## config.mk

```make
export PLATFORM = ihp-sg13g2
export DESIGN_NAME = wb_arbiter2_flat
export DESIGN_NICKNAME = d
export VERILOG_FILES = /design/src/rtl/wb_pkg.sv /design/src/rtl/wb_arbiter2_if.sv /design/src/rtl/wb_arb_watchdog.sv /design/src/rtl/wb_arbiter2.sv /design/src/flat_wrapper.sv
export SDC_FILE = /design/constraint.sdc
export NUM_CORES = 1
export LEC_CHECK = 0
export ABC_AREA = 1
export BUFFER_PORTS_ARGS = -buffer_cell sg13g2_buf_4
export CORE_MARGIN = 20
export CORE_UTILIZATION = 32
export CTS_CLUSTER_SIZE = 7
export DETAILED_ROUTE_END_ITERATION = 8
export HOLD_SLACK_MARGIN = 0.06
export PLACE_DENSITY = 0.89
export SLEW_MARGIN = 0
export SYNTH_ARGS = -nofsm -noshare
export SYNTH_HDL_FRONTEND = slang
export SYNTH_SLANG_ARGS = --single-unit
export TNS_END_PERCENT = 1
```

## constraint.sdc

```tcl
create_clock -name clk_i -period 1.2 [get_ports clk_i]
set_input_delay 0.06 -clock clk_i [delete_from_list [all_inputs] [get_ports clk_i]]
set_output_delay 0.06 -clock clk_i [all_outputs]
set_load 0.05 [all_outputs]
```

## src/rtl/wb_pkg.sv

```systemverilog
// ---------------------------------------------------------------------------
// wb_pkg
// Shared definitions for the two-master Wishbone arbiter:
//   - arbiter FSM state encoding (IDLE / GNT0 / GNT1)
//   - one-hot grant constants as seen on gnt_o
//   - default address/data widths
// No ports (package).
// ---------------------------------------------------------------------------
package wb_pkg;

    localparam int WB_AW_DEF = 32;
    localparam int WB_DW_DEF = 32;

    // State values double as the one-hot grant vector (GNT0 = 01, GNT1 = 10).
    typedef enum logic [1:0] {
        ARB_IDLE = 2'd0,
        ARB_GNT0 = 2'd1,
        ARB_GNT1 = 2'd2
    } arb_state_e;

    localparam logic [1:0] GNT_NONE = 2'b00;
    localparam logic [1:0] GNT_M0   = 2'b01;
    localparam logic [1:0] GNT_M1   = 2'b10;

endpackage

```

## src/rtl/wb_arbiter2_if.sv

```systemverilog
// ---------------------------------------------------------------------------
// wb_arbiter2_if
// Classic single-beat Wishbone bus bundle.
//   Request  (master -> slave): cyc, stb, we, adr[AW], sel[DW/8], dat_w[DW]
//   Response (slave -> master): dat_r[DW], ack, err, rty
// Modports:
//   master - the side that issues cycles (drives the request fields)
//   slave  - the side that answers cycles (drives the response fields)
// ---------------------------------------------------------------------------
interface wb_arbiter2_if #(
    parameter int AW = 32,
    parameter int DW = 32
) ();

    logic            cyc;
    logic            stb;
    logic            we;
    logic [AW-1:0]   adr;
    logic [DW/8-1:0] sel;
    logic [DW-1:0]   dat_w;
    logic [DW-1:0]   dat_r;
    logic            ack;
    logic            err;
    logic            rty;

    modport master (
        output cyc, stb, we, adr, sel, dat_w,
        input  dat_r, ack, err, rty
    );

    modport slave (
        input  cyc, stb, we, adr, sel, dat_w,
        output dat_r, ack, err, rty
    );

endinterface

```

## src/rtl/wb_arb_watchdog.sv

```systemverilog
// ---------------------------------------------------------------------------
// wb_arb_watchdog
// Stall counter for the arbiter's bus watchdog. The module only exists when
// WB_ARB_TIMEOUT_EN is defined; otherwise this file is empty.
// Ports:
//   clk_i     clock
//   rst_ni    synchronous active-low reset
//   en_i      one stalled cycle (strobe pending, no slave response)
//   clr_i     clear the count (response seen, or arbiter idle)
//   expire_o  high for the single cycle that is the LIMIT-th stalled cycle
// ---------------------------------------------------------------------------
`ifdef WB_ARB_TIMEOUT_EN
module wb_arb_watchdog #(
    parameter int LIMIT = 255
) (
    input  logic clk_i,
    input  logic rst_ni,
    input  logic en_i,
    input  logic clr_i,
    output logic expire_o
);

    localparam int CW = $clog2(LIMIT + 1);
    localparam logic [CW-1:0] LAST_CNT = CW'(LIMIT - 1);

    logic [CW-1:0] cnt_q;
    logic [CW-1:0] cnt_d;

    // The count holds the number of stalls already seen, so the LIMIT-th
    // stall is the one arriving while the count sits at LIMIT-1.
    assign expire_o = en_i && (cnt_q == LAST_CNT);

    always_comb begin
        cnt_d = cnt_q;
        if (clr_i || expire_o) begin
            cnt_d = '0;
        end else if (en_i) begin
            cnt_d = cnt_q + 1'b1;
        end
    end

    always_ff @(posedge clk_i) begin
        if (!rst_ni) begin
            cnt_q <= '0;
        end else begin
            cnt_q <= cnt_d;
        end
    end

endmodule
`endif

```

## src/rtl/wb_arbiter2.sv

```systemverilog
// ---------------------------------------------------------------------------
// wb_arbiter2
// Two-master round-robin Wishbone (classic, single-beat) arbiter driving one
// slave-side bus. Master 0 is the CPU, master 1 a secondary master (DMA/debug).
// A grant is held for as long as the granted master keeps cyc high; every
// handover passes through one IDLE cycle.
// Ports:
//   clk_i   clock (rising edge)
//   rst_ni  synchronous active-low reset
//   m0, m1  master-facing buses (requests in, responses out, gated by grant)
//   s       slave-facing bus (muxed request out, responses in)
//   gnt_o   one-hot current grant, 2'b00 when idle
// Configuration:
//   WB_ARB_TIMEOUT_EN - when defined, a stalled strobe lasting TIMEOUT_CYCLES
//   cycles is answered with a one-cycle err to the granted master and the
//   slave strobe is withdrawn for that cycle.
// ---------------------------------------------------------------------------
module wb_arbiter2
    import wb_pkg::*;
#(
    parameter int AW             = WB_AW_DEF,
    parameter int DW             = WB_DW_DEF,
    parameter int TIMEOUT_CYCLES = 255
) (
    input  logic                clk_i,
    input  logic                rst_ni,
    wb_arbiter2_if.slave        m0,
    wb_arbiter2_if.slave        m1,
    wb_arbiter2_if.master       s,
    output logic [1:0]          gnt_o
);

    if (TIMEOUT_CYCLES < 1 || TIMEOUT_CYCLES > 65535) begin : g_bad_timeout
        $error("wb_arbiter2: TIMEOUT_CYCLES must be within 1..65535");
    end

    arb_state_e state_q, state_d;
    logic       last_q, last_d;   // index of the master that won most recently

    logic            cyc_mux;
    logic            stb_mux;
    logic            we_mux;
    logic [AW-1:0]   adr_mux;
    logic [DW/8-1:0] sel_mux;
    logic [DW-1:0]   dat_mux;
    logic            slv_resp;
    logic            wd_expire;

    assign slv_resp = s.ack | s.err | s.rty;

    // ---------------- grant FSM ----------------
    always_ff @(posedge clk_i) begin
        if (!rst_ni) begin
            state_q <= ARB_IDLE;
            last_q  <= 1'b1;          // so master 0 wins the first tie
        end else begin
            state_q <= state_d;
            last_q  <= last_d;
        end
    end

    always_comb begin
        state_d = state_q;
        last_d  = last_q;
        case (state_q)
            ARB_IDLE: begin
                if (m0.cyc && m1.cyc) begin
                    if (last_q) begin
                        state_d = ARB_GNT0;
                        last_d  = 1'b0;
                    end else begin
                        state_d = ARB_GNT1;
                        last_d  = 1'b1;
                    end
                end else if (m0.cyc) begin
                    state_d = ARB_GNT0;
                    last_d  = 1'b0;
                end else if (m1.cyc) begin
                    state_d = ARB_GNT1;
                    last_d  = 1'b1;
                end
            end
            ARB_GNT0: if (!m0.cyc) state_d = ARB_IDLE;
            ARB_GNT1: if (!m1.cyc) state_d = ARB_IDLE;
            default:  state_d = ARB_IDLE;
        endcase
    end

    // ---------------- request mux / response gating ----------------
    always_comb begin
        gnt_o   = GNT_NONE;
        cyc_mux = 1'b0;
        stb_mux = 1'b0;
        we_mux  = 1'b0;
        adr_mux = '0;
        sel_mux = '0;
        dat_mux = '0;
        m0.ack  = 1'b0;
        m0.err  = 1'b0;
        m0.rty  = 1'b0;
        m1.ack  = 1'b0;
        m1.err  = 1'b0;
        m1.rty  = 1'b0;
        case (state_q)
            ARB_GNT0: begin
                gnt_o   = GNT_M0;
                cyc_mux = m0.cyc;
                stb_mux = m0.stb;
                we_mux  = m0.we;
                adr_mux = m0.adr;
                sel_mux = m0.sel;
                dat_mux = m0.dat_w;
                m0.ack  = s.ack;
                m0.err  = s.err | wd_expire;
                m0.rty  = s.rty;
            end
            ARB_GNT1: begin
                gnt_o   = GNT_M1;
                cyc_mux = m1.cyc;
                stb_mux = m1.stb;
                we_mux  = m1.we;
                adr_mux = m1.adr;
                sel_mux = m1.sel;
                dat_mux = m1.dat_w;
                m1.ack  = s.ack;
                m1.err  = s.err | wd_expire;
                m1.rty  = s.rty;
            end
            default: ;
        endcase
    end

    assign s.cyc   = cyc_mux;
    assign s.stb   = stb_mux & ~wd_expire;
    assign s.we    = we_mux;
    assign s.adr   = adr_mux;
    assign s.sel   = sel_mux;
    assign s.dat_w = dat_mux;

    // Read data is not qualified by grant; masters only look at it on ack.
    assign m0.dat_r = s.dat_r;
    assign m1.dat_r = s.dat_r;

    // ---------------- optional watchdog ----------------
`ifdef WB_ARB_TIMEOUT_EN
    logic wd_stall;
    logic wd_clr;

    // Stall uses the un-forced strobe so the expire pulse does not feed back.
    assign wd_stall = cyc_mux & stb_mux & ~slv_resp;
    // Every grant change passes through IDLE, so clearing there covers it.
    assign wd_clr   = (state_q == ARB_IDLE) | slv_resp;

    wb_arb_watchdog #(
        .LIMIT (TIMEOUT_CYCLES)
    ) u_watchdog (
        .clk_i    (clk_i),
        .rst_ni   (rst_ni),
        .en_i     (wd_stall),
        .clr_i    (wd_clr),
        .expire_o (wd_expire)
    );
`else
    logic unused_resp;
    assign unused_resp = slv_resp;
    assign wd_expire   = 1'b0;
`endif

endmodule

```

## src/flat_wrapper.sv

```systemverilog
// flat-port wrapper written by rule: the top's interface ports become plain ports
module wb_arbiter2_flat import wb_pkg::*;
#(
    parameter int AW             = WB_AW_DEF,
    parameter int DW             = WB_DW_DEF,
    parameter int TIMEOUT_CYCLES = 255
)
  (clk_i, rst_ni, gnt_o, m0_cyc, m0_stb, m0_we, m0_adr, m0_sel, m0_dat_w, m0_dat_r, m0_ack, m0_err, m0_rty, m1_cyc, m1_stb, m1_we, m1_adr, m1_sel, m1_dat_w, m1_dat_r, m1_ack, m1_err, m1_rty, s_cyc, s_stb, s_we, s_adr, s_sel, s_dat_w, s_dat_r, s_ack, s_err, s_rty);
  wb_arbiter2_if #(.AW(AW), .DW(DW)) m0_i ();
  wb_arbiter2_if #(.AW(AW), .DW(DW)) m1_i ();
  wb_arbiter2_if #(.AW(AW), .DW(DW)) s_i ();
  input  logic clk_i;
  input  logic rst_ni;
  output logic [1:0] gnt_o;
  input wire logic [$bits(m0_i.cyc)-1:0] m0_cyc;
  input wire logic [$bits(m0_i.stb)-1:0] m0_stb;
  input wire logic [$bits(m0_i.we)-1:0] m0_we;
  input wire logic [$bits(m0_i.adr)-1:0] m0_adr;
  input wire logic [$bits(m0_i.sel)-1:0] m0_sel;
  input wire logic [$bits(m0_i.dat_w)-1:0] m0_dat_w;
  output wire logic [$bits(m0_i.dat_r)-1:0] m0_dat_r;
  output wire logic [$bits(m0_i.ack)-1:0] m0_ack;
  output wire logic [$bits(m0_i.err)-1:0] m0_err;
  output wire logic [$bits(m0_i.rty)-1:0] m0_rty;
  input wire logic [$bits(m1_i.cyc)-1:0] m1_cyc;
  input wire logic [$bits(m1_i.stb)-1:0] m1_stb;
  input wire logic [$bits(m1_i.we)-1:0] m1_we;
  input wire logic [$bits(m1_i.adr)-1:0] m1_adr;
  input wire logic [$bits(m1_i.sel)-1:0] m1_sel;
  input wire logic [$bits(m1_i.dat_w)-1:0] m1_dat_w;
  output wire logic [$bits(m1_i.dat_r)-1:0] m1_dat_r;
  output wire logic [$bits(m1_i.ack)-1:0] m1_ack;
  output wire logic [$bits(m1_i.err)-1:0] m1_err;
  output wire logic [$bits(m1_i.rty)-1:0] m1_rty;
  output wire logic [$bits(s_i.cyc)-1:0] s_cyc;
  output wire logic [$bits(s_i.stb)-1:0] s_stb;
  output wire logic [$bits(s_i.we)-1:0] s_we;
  output wire logic [$bits(s_i.adr)-1:0] s_adr;
  output wire logic [$bits(s_i.sel)-1:0] s_sel;
  output wire logic [$bits(s_i.dat_w)-1:0] s_dat_w;
  input wire logic [$bits(s_i.dat_r)-1:0] s_dat_r;
  input wire logic [$bits(s_i.ack)-1:0] s_ack;
  input wire logic [$bits(s_i.err)-1:0] s_err;
  input wire logic [$bits(s_i.rty)-1:0] s_rty;
  assign m0_i.cyc = m0_cyc;
  assign m0_i.stb = m0_stb;
  assign m0_i.we = m0_we;
  assign m0_i.adr = m0_adr;
  assign m0_i.sel = m0_sel;
  assign m0_i.dat_w = m0_dat_w;
  assign m0_dat_r = m0_i.dat_r;
  assign m0_ack = m0_i.ack;
  assign m0_err = m0_i.err;
  assign m0_rty = m0_i.rty;
  assign m1_i.cyc = m1_cyc;
  assign m1_i.stb = m1_stb;
  assign m1_i.we = m1_we;
  assign m1_i.adr = m1_adr;
  assign m1_i.sel = m1_sel;
  assign m1_i.dat_w = m1_dat_w;
  assign m1_dat_r = m1_i.dat_r;
  assign m1_ack = m1_i.ack;
  assign m1_err = m1_i.err;
  assign m1_rty = m1_i.rty;
  assign s_cyc = s_i.cyc;
  assign s_stb = s_i.stb;
  assign s_we = s_i.we;
  assign s_adr = s_i.adr;
  assign s_sel = s_i.sel;
  assign s_dat_w = s_i.dat_w;
  assign s_i.dat_r = s_dat_r;
  assign s_i.ack = s_ack;
  assign s_i.err = s_err;
  assign s_i.rty = s_rty;
  wb_arbiter2 #(.AW(AW), .DW(DW), .TIMEOUT_CYCLES(TIMEOUT_CYCLES)) u_core (.clk_i(clk_i), .rst_ni(rst_ni), .m0(m0_i), .m1(m1_i), .s(s_i), .gnt_o(gnt_o));
endmodule
```

==> impl_metrics.toml, run 1 <==
[timing]
finalSetupViolCount = 0
period_share_pct = 93.81
rsz0062_at_grt = "yes"
fmax_mhz = 888.3
skew_ns = 0.003400
hold_slack_ns = 0.05967
tns_ns = 0
final-max-slew-violation-count = 0
relSlewSlack_pct = 94.30
finalWorstSetupSlack_ns = 0.07429
drv_fanout = 0
hold_violations = 0
worst_pin_slew_ns = 0.1430
fin_crit_ns = 1.126

[drt]
drt_iter0_drc = 130
routed-wl-metal4_um = 123
metal2_length_um = 6923
ant_nets = 0
drc = 0
num_vias = 2306
first_pass_iters = 4
metal3_length_um = 5718
viasPerCell = 4.539
wire_per_inst_um = 25.13
wirelength_um = 12770

[yosys]
yosys.area_share.simple_pct = 25.02
yosysTopAreaCell = "o21ai_1"
yosys.area.top_type_share_pct = 23.41
synth_comb_area_leader = "buffers and inverters"
netlist_area_um2 = 2713
synth_compound_area_share_pct = 24.08
yosys_register_bits = 3
synth-seq-area-share_pct = 5.418
ys_warn_count = 1
syn_avg_cell_area_um2 = 8.295
synth_cell_types = 14
synth_mux_area_share_pct = 0
ys_top_cells_by_area = "o21ai_1 23%, nand2_1 21%, buf_1 17%"
synthCells = 327
synth_xor_xnor_area_share_pct = 0

[die]
taps = 0
dieArea_um2 = 17440
fp.dieW_um = 132.1
die_h_um = 132.1
start_util_pct = 34.03
io_pins = 322
coreArea_um2 = 7971
rows = 23

[clock_tree]
clock_latency_ns = 0.16
clkTransAtPathRegs_ns = 0.03
tritoncts = "done"
clock_sinks = 3
root_buffer = "buf_4"
htree_levels = 1
cts_buffers = 3
cts_buffer_depth = 2

[pwr]
power.total_mw = 1.594
leakagePower_nw = 218.3
pwr_density_cell_nw_per_um2 = 286.2
vdd_drop_max_v = 0.005075

[critical_path]
endpoint_kind = "primary output"
cp-startpoint = "u_core.state_q[0]"
crit_type = "reg -> out"
crit_fanout = 8
reg2reg_from = "u_core.state_q[1]"
cpMaxStageDelayCell = "dfrbpq_2"
critPathRequiredTime_ns = 1.14
path_buf_inv = 5
crit_top_cell = "buf_2"
crit_family = "buffers and inverters"
crit_arrival_ns = 1.07
worstPathCellList = "inv_4 > nor2_2 > inv_8 > buf_2 > buf_2 > o21ai_1 > buf_4"
slowest_delay_ns = 0.21
cp-start-kind = "flop"

[cells_and_area]
seqCellArea_um2 = 148.8
fill_cells = 414
instances_no_fill = 508
design_area_um2 = 5568
n_antenna_cell = 0
multi_input_area_um2 = 1332
final_util_pct = 69.86
area_delta_synth_final_pct = 105.3
fin_nets = 688
drive_above_1_share_pct = 48.82

[hold_path]
worstHoldPathType = "in -> reg"
hold_start = "rst_ni"

[global_route]
grt_first_pass_wirelength_um = 17790
grt_pass1_vias = 2294
grt_max_degree = 9
grt_usage_pct = 9.553
antenna_found_initial = 0
grt_overflow = 0

[run_status]
run_status = "complete, no violations"

[placed_design]
dpl-instance-area_um2 = 5452
dp_hpwl_um = 11830
dpl_worst_slack_ns = 0.1431
numPortBuffers = 225
dp_cells = 503
gp_congestion = 0.6344

[run]
drv_cap = 0
==> Yosys cell counts <==
cell type  number
nand2_1        79
nor2_2          2
tiehi           1
dfrbpq_1        3
buf_1          64
buf_8          10
inv_4           1
inv_8           1
buf_4           5
o21ai_1        70
inv_1          78
nor2_1          9
a21oi_1         2
nand3_1         2
==> final timing paths <==
check	end	slack, ns	depth (start not counted)
worst max-delay path	s_adr[23]	0.07	7
worst max register to register	u_core.state_q[1]	0.33	6
worst min-delay path	u_core.last_q	0.06	2
worst min register to register	u_core.last_q	0.32	2
==> what timing repair did <==
| action | in CTS | in global routing |
|---|---|---|
| pin swaps | 1 | 2 |
| hold buffers | 0 | 0 |
| gates resized for setup | 3 | 13 |
| endpoints found under the setup margin | 20 | 61 |
| setup buffers | 1 | 0 |
==> flip-flops by register name, indices dropped and copies added, names as in the netlist <==
name / count
u_core.state_q: 2
u_core.last_q: 1
==> routing by layer <==
metal / track usage [%] / vias up / share of wire [%]
Metal1: - / 1260 / -
Metal5: 0 / - / 0.016
Metal2: 24.84 / 1020 / 54
Metal3: 14.57 / 24 / 45
Metal4: 0.1350 / 2 / 0.96
==> final cells by class <==
type                       instances  share of cell area [%]
tie                                3                  0.3910
sequential                         3                   2.672
multi-input combinational        164                   23.92
clock inverter                     1                 0.09775
clock buffer                       3                  0.7820
inverter                          80                   8.146
timing repair buffer             254                   63.99
==> logic make-up after synthesis <==
family | Yosys count
other | 1
AND/OR/NAND/NOR | 92
flip-flops | 3
AO/OA/AOI/OAI | 72
buffers and inverters | 159
==> report_power, final <==
group / internal [mW] / switching, mW
Combinational: 0.574 / 0.735
Sequential: 0.147 / 0.00550
Clock: 0.0932 / 0.0386
Total: 0.814 / 0.779
==> placed cells by master (no fill, tap or decap) <==
cell type / instances
buf_4: 231
inv_1: 79
nand2_1: 79
o21ai_1: 70
buf_1: 14
nor2_1: 9
buf_2: 9
buf_8: 3
tiehi: 3
nor2_2: 2
nand3_1: 2
a21oi_1: 2
dfrbpq_1: 2
inv_4: 1
inv_8: 1
dfrbpq_2: 1
No activity file was read; power rests on OpenSTA's default activity.
==> inputs of run 2 (changes only) <==
- CORE_MARGIN: 20 -> not set
- PLACE_DENSITY: 0.89 -> 0.92
==> run 2 against run 1 <==
- non-clock buffer count is 3 higher
- sequential cell count stayed put
- critical path type unchanged
- global-route usage is 0.92 points higher
- hold slack better by 0.0024 ns
- sequential share of layout area hardly changed
- combinational power hardly changed
- setup slack worse by 0.016 ns
- core utilization hardly changed
- register-to-register slack better by 0.06 ns
- fmax is 1.4% lower
- via count is 3.1% higher
- count of clock-buffer cells in the layout stayed put
==> impl_metrics.toml, run 2 (same netlist as run 1, synthesis figures left out) <==
[drt]
drt_iter0_drc = 114
ant_nets = 0
num_vias = 2378
wirelength_um = 12820
wire_per_inst_um = 25.09
viasPerCell = 4.654
drc = 0
first_pass_iters = 4

[placed_design]
dpl-instance-area_um2 = 5490
gp_congestion = 0.6068
dp_hpwl_um = 11930
dpl_worst_slack_ns = 0.1544
numPortBuffers = 225

[die]
coreArea_um2 = 7971
rows = 23
fp.dieW_um = 127.1
dieArea_um2 = 16150
die_h_um = 127.1
io_pins = 322
start_util_pct = 34.03
taps = 0

[global_route]
grt_first_pass_wirelength_um = 18400
antenna_found_initial = 0
grt_max_degree = 9
grt_pass1_vias = 2483
grt_usage_pct = 10.47
grt_overflow = 0

[cells_and_area]
reg_top3 = "u_core.state_q (2), u_core.last_q (1)"
layout_common_cells = "231 x buf_4, 79 x inv_1, 79 x nand2_1, 70 x o21ai_1, 19 x buf_1"
design_area_um2 = 5572
regMostFlops = "u_core.state_q"
mostFrequentLayoutCell = "buf_4"
seqCellArea_um2 = 148.8
n_antenna_cell = 0
fin_nets = 691
fill_cells = 437
area_delta_synth_final_pct = 105.4
multi_input_area_um2 = 1332
drive_above_1_share_pct = 48.14
largest_register_ffs = 2

[timing]
fin_crit_ns = 1.142
worst_pin_slew_ns = 0.1728
final-max-slew-violation-count = 0
fmax_mhz = 876.0
skew_ns = 0.001387
rsz0062_at_grt = "yes"
relSlewSlack_pct = 93.11
finalSetupViolCount = 0
hold_slack_ns = 0.06208
drv_fanout = 0
finalWorstSetupSlack_ns = 0.05844
period_share_pct = 95.13
hold_violations = 0

[clock_tree]
root_buffer = "buf_4"
cts_buffer_depth = 2
htree_levels = 1
clkTransAtPathRegs_ns = 0.03
clock_sinks = 3
postCtsHoldBufs = 0
tritoncts = "done"
clock_latency_ns = 0.16
cts_buffers = 3

[critical_path]
crit_arrival_ns = 1.08
reg2reg_to = "u_core.state_q[1]"
endpoint_kind = "primary output"
rr_worst_depth = 5
slowest_delay_ns = 0.21
crit_type = "reg -> out"
critPathRequiredTime_ns = 1.14
cpMaxStageDelayCell = "dfrbpq_2"
worstPathCellList = "inv_4 > nor2_2 > inv_8 > buf_4 > buf_1 > o21ai_1 > buf_4"
crit_fanout = 8
r2r_slack_ns = 0.39
cp-start-kind = "flop"
reg2reg_from = "u_core.state_q[1]"
crit_top_cell = "buf_4"

[pwr]
pwr_density_cell_nw_per_um2 = 286.5
leakagePower_nw = 213.5
vdd_drop_max_v = 0.005180

[run_status]
run_status = "complete, no violations"

[hold_path]
whs_path_depth = 2
hold_start = "rst_ni"
hold_end = "u_core.last_q"
worstHoldPathType = "in -> reg"

[run]
drv_cap = 0
-- run 2: cell count changes in the layout (fill, tap and decap cells not counted), sizes merged --
cell  before  now
buf      257  260
-- run 2: per-layer routing --
layer	wire, um	up-vias	track usage, %
Metal1	-	1263	-
Metal2	6949	1053	26.59
Metal3	5612	62	16.21
Metal4	257	0	0.3534
Metal5	0	-	0
-- run 2: power breakdown --
part / internal [mW] / switching, mW
clock: 0.0933 / 0.0395
combinational: 0.572 / 0.739
sequential: 0.147 / 0.00549
-- run 2: timing repair --
item                       4_1_cts  5_1_grt
gates cloned                     0        0
resized for setup                2        8
setup endpoints to repair       14       50
setup buffers                    1        0
pin swaps                        1        1
-- run 2: worst max path at each step --
stage	startpoint	end	slack [ns]	depth (start not counted)
floorplan	u_core.state_q[0]	s_adr[0]	0.03	5
global placement	u_core.state_q[1]	m1_err	0.20	7
detailed placement	u_core.state_q[0]	s_dat_w[13]	0.15	7
CTS	u_core.state_q[1]	m1_err	0.02	7
global route	u_core.state_q[0]	s_adr[7]	-0.02	7
finish	u_core.state_q[0]	s_adr[7]	0.06	7
-- run 2: per-stage QoR --
stage	util [%]	total power, mW	instances	TNS, ns
6_report	69.91	1.596	511	0
5_1_grt	69.91	1.678	511	-0.07360
4_1_cts	69.63	1.598	511	0
3_5_place_dp	68.88	1.456	506	0
3_3_place_gp	68.88	1.433	506	0
2_1_floorplan	-	1.082	329	0
-- run 2: area by class of cell --
| type | instances | share of cell area (%) |
|---|---|---|
| inverters | 80 | 8.141 |
| repair buffers | 257 | 64.02 |
| multi-input cells | 164 | 23.90 |
| flip-flops and latches | 3 | 2.670 |
| tie cells | 3 | 0.3908 |
| clock buffers | 3 | 0.7815 |
| clock inverters | 1 | 0.09769 |
-- run 2: worst max-delay path, delay by kind of cell, from the launching register on --
family          cells  cell delay, ns
flops               1            0.21
simple gates        1            0.13
buf+inv             5            0.44
compound gates      1            0.13
==> inputs of run 3 (changes only) <==
- BUFFER_PORTS_ARGS: -buffer_cell sg13g2_buf_4 -> -buffer_cell sg13g2_buf_1
==> run 3 against run 2 <==
- clock skew fell by 0.0013 ns
- fmax fell by 0.45%
- core utilization down 6.7 points
- sequential power about the same
- sequential cell count unchanged
- final cell count is 0.78% lower
- non-clock buffer count shrank 4
- die area did not move
- global-route usage is 0.26 points lower
- critical path depth unchanged
- sequential share of layout area increased by 0.28 points
- largest cell class unchanged
- largest power group unchanged
==> impl_metrics.toml, run 3 (same netlist as run 1, synthesis figures left out) <==
[die]
die_h_um = 127.1
dieArea_um2 = 16150
taps = 0
start_util_pct = 34.03
fp.dieW_um = 127.1
coreArea_um2 = 7971
rows = 23
io_pins = 322

[cells_and_area]
drive_above_1_share_pct = 19.13
reg_top3 = "u_core.state_q (2), u_core.last_q (1)"
layout_common_cells = "165 x buf_1, 79 x nand2_1, 78 x inv_1, 70 x o21ai_1, 70 x buf_8"
design_area_um2 = 5035
fin_nets = 687
largest_register_ffs = 2
final_util_pct = 63.17
n_antenna_cell = 0
regMostFlops = "u_core.state_q"
mostFrequentLayoutCell = "buf_1"
instances_no_fill = 507
area_delta_synth_final_pct = 85.62
fill_cells = 420

[timing]
period_share_pct = 95.56
fin_crit_ns = 1.147
rsz0062_at_grt = "yes"
finalSetupViolCount = 0
drv_fanout = 0
worst_pin_slew_ns = 0.2347
finalWorstSetupSlack_ns = 0.05327
relSlewSlack_pct = 90.64
tns_ns = 0
fmax_mhz = 872.0
skew_ns = 0.00007536
hold_slack_ns = 0.08286
final-max-slew-violation-count = 0
hold_violations = 0

[critical_path]
endpoint_kind = "primary output"
crit_fanout = 8
crit_type = "reg -> out"
crit_arrival_ns = 1.09
slowest_delay_ns = 0.21
rr_worst_depth = 6
worstPathCellList = "inv_4 > nor2_2 > inv_8 > buf_2 > buf_2 > o21ai_1 > buf_8"
crit_top_cell = "buf_2"
critPathRequiredTime_ns = 1.14
cpMaxStageDelayCell = "dfrbpq_2"
cp-start-kind = "flop"

[placed_design]
dpl-instance-area_um2 = 4932
dpl_worst_slack_ns = 0.1231
gp_congestion = 0.6279
dp_hpwl_um = 11680
numPortBuffers = 225
dp_cells = 502

[global_route]
grt_usage_pct = 10.22
grt_overflow = 0
antenna_found_initial = 0
grt_pass1_vias = 2400
grt_first_pass_wirelength_um = 17980
grt_max_degree = 9

[clock_tree]
root_buffer = "buf_4"
cts_buffer_depth = 2
cts_buffers = 3
postCtsHoldBufs = 0
htree_levels = 1
clock_sinks = 3
tritoncts = "done"
clkTransAtPathRegs_ns = 0.03
clock_latency_ns = 0.15

[drt]
drt_iter0_drc = 159
first_pass_iters = 4
drc = 0
wirelength_um = 12710
wire_per_inst_um = 25.07
num_vias = 2465
ant_nets = 0
viasPerCell = 4.862

[hold_path]
whs_path_depth = 2
worstHoldPathType = "in -> reg"

[run_status]
run_status = "complete, no violations"

[pwr]
power.total_mw = 1.664
vdd_drop_max_v = 0.01735
pwr_density_cell_nw_per_um2 = 330.4
leakagePower_nw = 247.2

[run]
drv_cap = 0
-- run 3: area by class of cell --
class | instances | area [um^2] | share of cell area, %
clock inverters | 1 | 5.443 | 0.1081
tie cells | 3 | 21.77 | 0.4324
flip-flops and latches | 3 | 148.8 | 2.955
clock buffers | 3 | 43.55 | 0.8649
inverters | 80 | 455.4 | 9.045
multi-input cells | 164 | 1332 | 26.45
repair buffers | 253 | 3028 | 60.14
-- run 3: power breakdown --
| part | internal (mW) | switching (mW) |
|---|---|---|
| Clock | 0.0931 | 0.0353 |
| Combinational | 0.601 | 0.780 |
| Sequential | 0.147 | 0.00652 |
| Total | 0.841 | 0.822 |
-- run 3: repair_timing --
item | CTS | global route
setup buffers | 1 | 0
resized for setup | 2 | 18
setup endpoints to repair | 12 | 60
pin swaps | 3 | 5
gates cloned | 0 | 0
-- run 3: routing by layer --
| layer | GRT usage [%] | wire length [um] |
|---|---|---|
| Metal5 | 0 | 0 |
| Metal4 | 0.6184 | 576 |
| Metal3 | 14.53 | 5253 |
| Metal2 | 27.36 | 6882 |
-- run 3: final timing paths --
kind                     startpoint           endpoint  slack (ns)
setup / recovery  u_core.state_q[0]         s_dat_w[4]        0.05
hold reg to reg       u_core.last_q      u_core.last_q        0.36
setup reg to reg  u_core.state_q[1]  u_core.state_q[1]        0.31
hold / removal               rst_ni      u_core.last_q        0.08
-- run 3: worst max-delay path, delay by kind of cell, from the launching register on --
family / cells / cell delay, ns
compound gates: 1 / 0.15
buf+inv: 5 / 0.46
flops: 1 / 0.21
simple gates: 1 / 0.11
